File: src/rtl/audio_frame_writer_pkg.sv
// audio_frame_writer_pkg: shared FSM encodings, sample width and RAM address-width helper
package audio_frame_writer_pkg;
    localparam int SAMPLE_W = 16;
    typedef enum logic [1:0] {
        IDLE  = 2'd0,
        RUN   = 2'd1,
        FLUSH = 2'd2
    } state_t;
    function automatic int addr_w(input int frame_w, input int chan_w);
        return frame_w + chan_w;
    endfunction
endpackage

File: src/rtl/audio_frame_writer_if.sv
// audio_frame_writer_if: sample stream, audio RAM write port, sequencer run/done and status
// master = the frame writer; slave = deserialiser/RAM/sequencer/control side
interface audio_frame_writer_if
    import audio_frame_writer_pkg::*;
#(
    parameter int CHAN_W  = 4,
    parameter int FRAME_W = 4
);
    logic [SAMPLE_W-1:0]                   in_data;
    logic                                  in_valid;
    logic                                  in_sync;
    logic [addr_w(FRAME_W, CHAN_W)-1:0]    wr_addr;
    logic [SAMPLE_W-1:0]                   wr_data;
    logic                                  wr_we;
    logic                                  seq_run;
    logic [FRAME_W-1:0]                    seq_frame;
    logic                                  seq_done;
    logic                                  busy;
    logic                                  overrun;
    logic                                  sync_err;
    logic                                  clr_err;
    modport master (
        input  in_data, in_valid, in_sync, seq_done, clr_err,
        output wr_addr, wr_data, wr_we, seq_run, seq_frame, busy, overrun, sync_err
    );
    modport slave (
        output in_data, in_valid, in_sync, seq_done, clr_err,
        input  wr_addr, wr_data, wr_we, seq_run, seq_frame, busy, overrun, sync_err
    );
endinterface

File: src/rtl/audio_frame_writer_sync2.sv
// audio_frame_writer_sync2: two-flop synchroniser with asynchronous active-low reset
// ports: ck clock, rst active-low async reset, d async input, q synchronised output
module audio_frame_writer_sync2 (
    input  logic ck,
    input  logic rst,
    input  logic d,
    output logic q
);
    logic s1;
    always_ff @(posedge ck or negedge rst) begin
        if (!rst) begin
            s1 <= 1'b0;
            q  <= 1'b0;
        end else begin
            s1 <= d;
            q  <= s1;
        end
    end
endmodule

File: src/rtl/audio_frame_writer.sv
// audio_frame_writer: writes channel samples into the circular audio frame buffer and runs the sequencer per frame
// ports: ck clock, rst active-low async reset, bus (master) carries sample input, RAM write, sequencer run/done, status
module audio_frame_writer
    import audio_frame_writer_pkg::*;
#(
    parameter int CHAN_W  = 4,
    parameter int FRAME_W = 4,
    parameter int NCHAN   = 8
) (
    input  logic                  ck,
    input  logic                  rst,
    audio_frame_writer_if.master  bus
);
    localparam int AW = addr_w(FRAME_W, CHAN_W);
    state_t              state;
    logic [CHAN_W-1:0]   chan, eff_chan;
    logic [FRAME_W-1:0]  wframe, last_frame, seq_frame;
    logic [AW-1:0]       wr_addr;
    logic [SAMPLE_W-1:0] wr_data;
    logic                wr_we, seq_run, overrun, sync_err;
    logic                frame_done, pending, flush_min, done_s;
    logic                accept_last, serr_set, ovr_set;
    audio_frame_writer_sync2 u_sync (.ck(ck), .rst(rst), .d(bus.seq_done), .q(done_s));
    // a sync marker forces the sample onto channel 0, abandoning any partial frame
    always_comb begin
        eff_chan    = bus.in_sync ? '0 : chan;
        accept_last = bus.in_valid && eff_chan == CHAN_W'(NCHAN - 1);
        serr_set    = bus.in_valid && bus.in_sync && chan != '0;
        ovr_set     = frame_done && pending;
    end
    always_ff @(posedge ck or negedge rst) begin
        if (!rst) begin
            state      <= IDLE;
            chan       <= '0;
            wframe     <= '0;
            last_frame <= '0;
            seq_frame  <= '0;
            wr_addr    <= '0;
            wr_data    <= '0;
            wr_we      <= 1'b0;
            seq_run    <= 1'b0;
            overrun    <= 1'b0;
            sync_err   <= 1'b0;
            frame_done <= 1'b0;
            pending    <= 1'b0;
            flush_min  <= 1'b0;
        end else begin
            wr_we      <= bus.in_valid;
            frame_done <= accept_last;
            overrun    <= ovr_set | (overrun & ~bus.clr_err);
            sync_err   <= serr_set | (sync_err & ~bus.clr_err);
            if (bus.in_valid) begin
                wr_addr <= {wframe, eff_chan};
                wr_data <= bus.in_data;
                chan    <= accept_last ? '0 : eff_chan + 1'b1;
            end
            if (accept_last) begin
                wframe     <= wframe + 1'b1;
                last_frame <= wframe;
            end
            case (state)
                IDLE: if (frame_done || pending) begin
                    seq_frame <= last_frame;
                    seq_run   <= 1'b1;
                    pending   <= 1'b0;
                    state     <= RUN;
                end
                RUN: begin
                    if (frame_done) pending <= 1'b1;
                    if (done_s) begin
                        seq_run   <= 1'b0;
                        flush_min <= 1'b0;
                        state     <= FLUSH;
                    end
                end
                FLUSH: begin
                    // hold the sequencer in reset at least two cycles so it sees a negedge with rst low
                    if (frame_done) pending <= 1'b1;
                    flush_min <= 1'b1;
                    if (flush_min && !done_s) state <= IDLE;
                end
                default: state <= IDLE;
            endcase
        end
    end
    assign bus.wr_addr   = wr_addr;
    assign bus.wr_data   = wr_data;
    assign bus.wr_we     = wr_we;
    assign bus.seq_run   = seq_run;
    assign bus.seq_frame = seq_frame;
    assign bus.busy      = state != IDLE;
    assign bus.overrun   = overrun;
    assign bus.sync_err  = sync_err;
endmodule

File: src/flat_wrapper.sv
// flat-port wrapper written by rule: the top's interface ports become plain ports
module audio_frame_writer_flat import audio_frame_writer_pkg::*;
#(
    parameter int CHAN_W  = 4,
    parameter int FRAME_W = 4,
    parameter int NCHAN   = 8
)
  (ck, rst, bus_in_data, bus_in_valid, bus_in_sync, bus_seq_done, bus_clr_err, bus_wr_addr, bus_wr_data, bus_wr_we, bus_seq_run, bus_seq_frame, bus_busy, bus_overrun, bus_sync_err);
  audio_frame_writer_if #(.CHAN_W(CHAN_W), .FRAME_W(FRAME_W)) bus_i ();
  input  logic ck;
  input  logic rst;
  input wire logic [$bits(bus_i.in_data)-1:0] bus_in_data;
  input wire logic [$bits(bus_i.in_valid)-1:0] bus_in_valid;
  input wire logic [$bits(bus_i.in_sync)-1:0] bus_in_sync;
  input wire logic [$bits(bus_i.seq_done)-1:0] bus_seq_done;
  input wire logic [$bits(bus_i.clr_err)-1:0] bus_clr_err;
  output wire logic [$bits(bus_i.wr_addr)-1:0] bus_wr_addr;
  output wire logic [$bits(bus_i.wr_data)-1:0] bus_wr_data;
  output wire logic [$bits(bus_i.wr_we)-1:0] bus_wr_we;
  output wire logic [$bits(bus_i.seq_run)-1:0] bus_seq_run;
  output wire logic [$bits(bus_i.seq_frame)-1:0] bus_seq_frame;
  output wire logic [$bits(bus_i.busy)-1:0] bus_busy;
  output wire logic [$bits(bus_i.overrun)-1:0] bus_overrun;
  output wire logic [$bits(bus_i.sync_err)-1:0] bus_sync_err;
  assign bus_i.in_data = bus_in_data;
  assign bus_i.in_valid = bus_in_valid;
  assign bus_i.in_sync = bus_in_sync;
  assign bus_i.seq_done = bus_seq_done;
  assign bus_i.clr_err = bus_clr_err;
  assign bus_wr_addr = bus_i.wr_addr;
  assign bus_wr_data = bus_i.wr_data;
  assign bus_wr_we = bus_i.wr_we;
  assign bus_seq_run = bus_i.seq_run;
  assign bus_seq_frame = bus_i.seq_frame;
  assign bus_busy = bus_i.busy;
  assign bus_overrun = bus_i.overrun;
  assign bus_sync_err = bus_i.sync_err;
  audio_frame_writer #(.CHAN_W(CHAN_W), .FRAME_W(FRAME_W), .NCHAN(NCHAN)) u_core (.ck(ck), .rst(rst), .bus(bus_i));
endmodule
File: config.mk
export PLATFORM = ihp-sg13g2
export DESIGN_NAME = audio_frame_writer_flat
export DESIGN_NICKNAME = d
export VERILOG_FILES = /design/src/rtl/audio_frame_writer_pkg.sv /design/src/rtl/audio_frame_writer_if.sv /design/src/rtl/audio_frame_writer_sync2.sv /design/src/rtl/audio_frame_writer.sv /design/src/flat_wrapper.sv
export SDC_FILE = /design/constraint.sdc
export NUM_CORES = 1
export LEC_CHECK = 0
export ABC_AREA = 0
export BUFFER_PORTS_ARGS = -buffer_cell sg13g2_buf_2
export CORE_ASPECT_RATIO = 1.1
export CORE_MARGIN = 20
export CORE_UTILIZATION = 42
export CTS_BUF_LIST = sg13g2_buf_2
export DETAILED_ROUTE_END_ITERATION = 8
export GPL_ROUTABILITY_DRIVEN = 0
export PLACE_DENSITY_LB_ADDON = 0.1
export SYNTH_ARGS = -nofsm -noshare
export SYNTH_HDL_FRONTEND = slang
export SYNTH_SLANG_ARGS = --single-unit
File: constraint.sdc
create_clock -name ck -period 1.3 [get_ports ck]
set_clock_uncertainty 0.2 [all_clocks]
set_input_delay 0.13 -clock ck [delete_from_list [all_inputs] [get_ports ck]]
set_output_delay 0.13 -clock ck [all_outputs]
set_load 0.03 [all_outputs]
==> impl_results.md, run 1 <==
- Syn_area_per_cell: roughly 26 um2
- Ys flop type: dfrbpq_1
- Initial antenna violation count: 0
- Sw frac: just over 20%
- Clock sinks: ~50
- Flop pwr share: about 70%
- Number of synthesized register bits: ~50
- Worst min path class: flop to flop
- TNS Setup: 0 ns
- Rel. slew slack: about 91%
- Yosys warning count: 1
- Vias in the first global route: ~1.5k
- Crit-path cells: dlygate4sd3_1 -> buf_2 -> nand3b_1 -> buf_1 -> nor3_1 -> xnor2_1
- Syn_nets: roughly 160
- Tap cells: 0
- Post-synth top cells: dfrbpq_1 (51), mux2_1 (32), inv_1 (12)
- Leakage power: about 250 nW
- Internal cell power: 2.91 mW
- Routed WL per cell: roughly 25 um
- Fin. max-slew vios: 0
- First-pass GRT wire length: just under 10000 um
- Die area: approximately 0.018 mm2
- CTS tree: built
- Max Cap Viol: 0
- Maximum clock insertion buffer count: 2
- Final hold slack: roughly 0.011 ns
- Worst EP required: 1.24 ns
- Final Cell Area: about 0.0048 mm2
- Final critical-path share of the clock period: between 90% and 100%
- Largest stage delay on the critical path: approximately 0.36 ns
- Setup violators final: 0
- RSZ-0062 raised after global routing: false
- Post-synthesis cell type count: 24
- Remaining global-route overflow: 0
- ANT nets after route: 0
- Diode count: 0
- Core area: roughly 0.0083 mm2
- Cts bufs inserted: 9
- # rows: 25
- Status: complete, no violations
- Post-CTS sizing: 0
- Count leader, synth: dfrbpq_1
- HPWL Detailed: 4820 um
- Pre-antenna DRT Iters: 4
- Root buffer cell: buf_2
- P_sw: about 0.75 mW
- Post-synthesis compound-gate area fraction: about 4.5%
- Non-filler instance count after layout: about 250
- PortBufs: 54
- Leading area contributor after synthesis: dfrbpq_1
- Data arrival time of the critical path: 1.20 ns
- Logic gate share of total power: between 10% and 20%
- Worst vdd ir: 6.94 mV
- Crit end category: flop
- Initial Util: 43.4%
- CP Class: input port to flop
- Ports: 55
- Largest family of logic cells by synthesized area: multiplexers
- XOR/XNOR Fraction of Synth Area: ~1.6%
- Placed Area: approximately 0.0043 mm2
- DR iter-0 viols: 65
- CP max FO: 8
- Die Y-Extent: 137 um
- Startpoint types: input port
- Max-fanout violation count: 0
- DRC errors left: 0
- Pin count of the biggest net entering global routing: 9
- Yosys top cell area share: approximately 70%
- Worst path slowest cell: dlygate4sd3_1
- Placed cell count: 214
- Worst slew pin tran: between 0.2 and 0.25 ns
- GRT Total Usage: ~5.2%
- Post-synthesis mux area share: ~16%
- Worst-Skew Late Latency: 0.26 ns
- # H-tree levels: 3
- Ranking of synthesized cells by area: dfrbpq_1 (69%), mux2_1 (16%), o21ai_1 (2.5%)
- Via Count: 1370
- Cells after synthesis: 142
- PwrDens: 767 mW/mm2
- Fin. Hold Viols: 0
- Fraction of layout instances using a drive strength above 1: 26.9%
- CTS clk-pin slew, worst paths: ~0.080 ns
- Area Overhead vs Synth: 31.7%
- Horiz. Die Dim: about 130 um
- Seq/Total Area, Yosys: 69.0%
- Max Fclk: 0.798 GHz
- Cell Area, Synth: 0.00362 mm2
- Crit-path leading delay family: buffers and inverters
- Post-route minimum period: 1.25 ns
- Drt total wl: 6410 um
- Nets: 272
- Clock power frac: approximately an eighth
- CP Buf/Inv Count: 3
- Vias per cell: approximately 5.4
- Fillers: around 450
- Simple-gate share of the synthesized area: under 10%
==> through the flow <==
stage               setup WS (ns)  util [%]  total power [mW]
floorplan                   0.262         -              2.94
global placement            0.187      50.8              3.17
detailed placement          0.151      50.9              3.19
CTS                        0.0609      57.1              3.69
global route             0.000915      57.1              3.79
finish                     0.0468      57.1              3.66
==> logic make-up (layout without fill, tap and decap cells) <==
logic type             count (synthesis)  count (layout)
flip-flops                            51              51
multiplexers                          32              32
AND/OR/NAND/NOR                       23              23
AO/OA/AOI/OAI                         16              16
buffers and inverters                 16             127
XOR/XNOR                               4               4
==> power by group through the flow <==
stage / Sequential [mW] / Combinational (mW) / Clock, mW
after floorplan: 2.72 / 0.221 / 0
after CTS: 2.57 / 0.640 / 0.479
after global placement: 2.60 / 0.568 / 0
after detailed placement: 2.61 / 0.577 / 0
after global routing: 2.59 / 0.678 / 0.530
final: 2.56 / 0.631 / 0.463
==> what timing repair did <==
item,4_1_cts,5_1_grt
endpoints found under the hold margin,29,0
setup buffers,0,0
setup endpoints to repair,0,0
hold buffers,25,0
==> layer usage <==
layer,vias up,routed length [um],GRT usage [%]
Metal1,746,-,-
Metal2,610,3670,13.4
Metal3,14,2700,7.98
Metal4,0,41,0
Metal5,-,0,0
==> cell type report <==
type / instances / area (um2) / share of cell area (%)
flip-flops and latches: 51 / 2500 / 52.4
clock buffers: 9 / 81.6 / 1.71
repair buffers: 101 / 1080 / 22.6
multi-input cells: 75 / 1020 / 21.3
clock inverters: 5 / 27.2 / 0.571
inverters: 12 / 65.3 / 1.37
==> cells in the final DEF, fill, tap and decap left out, types with 2 or more instances in the layout <==
master / n
nand2b_1: 2
o21ai_1: 10
buf_2: 65
nor3_1: 2
mux2_1: 32
buf_1: 19
xor2_1: 2
a21o_1: 2
nor2b_1: 2
xnor2_1: 2
or2_1: 2
dlygate4sd3_1: 25
nand2_1: 5
nor4_1: 3
dfrbpq_1: 51
nand3b_1: 2
a22oi_1: 3
inv_1: 17
==> registers in the layout, indices dropped and copies added (netlist names), 2 cells and up <==
signal,cells
u_core.last_frame,4
u_core.bus.wr_data,16
u_core.bus.seq_frame,4
u_core.state,2
u_core.bus.wr_addr,8
u_core.wframe,4
u_core.chan,4
==> worst reg2reg max path: stages, from the launching register on <==
cell	delay, ns
dfrbpq_1	0.26
nand2_1	0.09
mux2_1	0.14
o21ai_1	0.08
dlygate4sd3_1	0.38
==> worst paths after layout <==
check / from / end / slack (ns) / depth (start not counted)
max in group asynchronous: rst / u_core.bus.wr_we / 0.10 / 5
worst min-delay path: u_core.u_sync.s1 / u_core.u_sync.q / 0.01 / 0
worst min register to register: u_core.u_sync.s1 / u_core.u_sync.q / 0.01 / 0
min in group asynchronous: rst / u_core.bus.wr_addr[1] / 0.27 / 2
worst max-delay path: bus_in_sync / u_core.wframe[1] / 0.05 / 6
worst max register to register: u_core.chan[1] / u_core.chan[2] / 0.05 / 4
No activity file was read; power rests on OpenSTA's default activity.
==> run 2: changes to the inputs <==
- GPL_TIMING_DRIVEN: not set -> 0
==> run 2 against run 1 <==
Cell count shrank 3.2%. Global-route usage about the same. Worst hold slack got worse by 0.0079 ns. Critical path type is now flop to flop. Largest cell class unchanged. Clock power about the same. Wire length increased by 2.5%.
==> impl_results.md, run 2 (synthesis results as in run 1) <==
- Crit-path leading delay family: buffers and inverters
- P_sw: approximately 0.74 mW
- Vias in the first global route: 1478
- Leakage power: roughly 260 nW
- Max-fanout violation count: 0
- Max Cap Viol: 0
- Logic gate share of total power: 16.9%
- Worst EP required: around 1.3 ns
- Placed Area: 0.00420 mm2
- Die area: 0.0177 mm2
- Nets: around 260
- Die Y-Extent: approximately 140 um
- Initial antenna violation count: 0
- Tap cells: 0
- Post-route minimum period: ~1.2 ns
- Ports: 55
- Initial Util: between 40 and 50%
- Setup violators final: 0
- Horiz. Die Dim: 129 um
- Pre-antenna DRT Iters: 2
- CP Buf/Inv Count: 1
- # rows: 25
- Largest stage delay on the critical path: between 0.3 and 0.4 ns
- Fin. max-slew vios: 0
- Remaining global-route overflow: 0
- CTS clk-pin slew, worst paths: roughly 0.080 ns
- Multi-input logic area: between 0.001 and 0.0015 mm2
- Startpoint types: flop
- DRC errors left: 0
- Commonest non-fill, non-tap cell in the layout: buf_2
- Crit end category: flop
- Via Count: about 1.3k
- Worst min path class: flop to flop
- Largest Register: u_core.bus.wr_data
- CTS tree: built
- Diode count: 0
- Fillers: 454
- Area Overhead vs Synth: 29.5%
- Core area: around 0.0083 mm2
- Clock sinks: 51
- Root buffer cell: buf_2
- Rel. slew slack: roughly nine tenths
- CP Class: flop to flop
- Total Power: about 3.6 mW
- Fin. Hold Viols: 0
- Cts bufs inserted: 9
- Worst-Skew Late Latency: approximately 0.26 ns
- Drt total wl: between 6000 and 7000 um
- Clock power frac: roughly an eighth
- Internal cell power: roughly 2.9 mW
- PortBufs: between 50 and 60
- Max Fclk: between 0.8 and 0.9 GHz
- Worst vdd ir: ~3.5 mV
- Final Cell Area: roughly 0.0047 mm2
- RSZ-0062 raised after global routing: false
- Flop pwr share: a little over two thirds
- ANT nets after route: 0
- Status: complete, no violations
- Most frequent cells in the layout: buf_2 (65), dfrbpq_1 (48), mux2_1 (32)
- DR iter-0 viols: 28
- Worst slew pin tran: between 0.2 and 0.25 ns
- Worst path slowest cell: dlygate4sd3_1
- Vias per cell: approximately 5.4
- GRT Total Usage: between 5 and 6%
- PwrDens: ~780 mW/mm2
- # H-tree levels: 3
- Sequential Area: around 0.0025 mm2
- First-pass GRT wire length: approximately 10000 um
- HPWL Detailed: 4900 um
- Routed WL per cell: roughly 27 um
- Sw frac: 20.3%
- Data arrival time of the critical path: 1.18 ns
- Fraction of layout instances using a drive strength above 1: between 20% and 30%
- Max FFs per register: 16
- Maximum clock insertion buffer count: 2
- Crit-path cells: nand2_1 -> mux2_1 -> o21ai_1 -> dlygate4sd3_1
- Pin count of the biggest net entering global routing: 9
- Top Registers: u_core.bus.wr_data: 16 flops, u_core.bus.wr_addr: 8 flops
- Final critical-path share of the clock period: 95.1%
- CP max FO: 7
-- run 2: repair_timing --
action / 4_1_cts / 5_1_grt
setup buffers: 0 / 0
hold buffers: 23 / 0
gates resized for setup: 0 / 3
endpoints found under the hold margin: 28 / 0
setup endpoints to repair: 0 / 1
-- run 2: worst reg2reg max path: cells and delay by family, from the launching register on --
kind / cells / stage delay (ns)
buf+inv: 1 / 0.39
simple gates: 1 / 0.05
mux: 1 / 0.16
flops: 1 / 0.23
compound gates: 1 / 0.10
-- run 2: power groups by stage --
stage / Clock (mW) / Sequential [mW] / Combinational, mW
after floorplan: 0 / 2.72 / 0.221
final: 0.461 / 2.57 / 0.616
after global placement: 0 / 2.60 / 0.553
after global routing: 0.534 / 2.59 / 0.663
after CTS: 0.486 / 2.57 / 0.627
after detailed placement: 0 / 2.61 / 0.574
-- run 2: stage by stage --
| stage | cells | TNS [ns] | setup WS, ns | utilization, % | hold WS [ns] |
|---|---|---|---|---|---|
| final | 245 | 0 | 0.0639 | 56.2 | 0.00319 |
| after detailed placement | 208 | -0.772 | -0.102 | 50.3 | -0.0158 |
| after global routing | 245 | 0 | 0.0116 | 56.2 | 0.0102 |
| after CTS | 245 | 0 | 0.0497 | 56.1 | 0.00477 |
| after global placement | 196 | 0 | 0.128 | 49.3 | -0.0130 |
| after floorplan | 142 | 0 | 0.262 | - | -0.0378 |
-- run 2: worst paths after layout --
| path | startpoint | to | slack, ns | depth (start not counted) |
|---|---|---|---|---|
| min | u_core.u_sync.s1 | u_core.u_sync.q | 0.003 | 0 |
| min reg2reg | u_core.u_sync.s1 | u_core.u_sync.q | 0.003 | 0 |
| min in group asynchronous | rst | u_core.chan[0] | 0.02 | 2 |
| max reg2reg | u_core.chan[1] | u_core.chan[2] | 0.06 | 4 |
| max in group asynchronous | rst | u_core.bus.wr_data[4] | 0.58 | 3 |
| max | u_core.chan[1] | u_core.chan[2] | 0.06 | 4 |
-- run 2: per-layer routing --
layer / GRT usage (%) / up-vias / routed length, um
Metal5: 0 / - / 0
Metal4: 0 / 0 / 42
Metal3: 7.70 / 6 / 2740
Metal2: 14.0 / 583 / 3790
Metal1: - / 728 / -
-- run 2: final cells by class --
type	count	share of cell area (%)
buffer	4	0.851
multi-input combinational	75	21.7
timing repair buffer	89	20.3
clock buffer	9	1.74
sequential	51	53.4
inverter	12	1.39
clock inverter	5	0.580
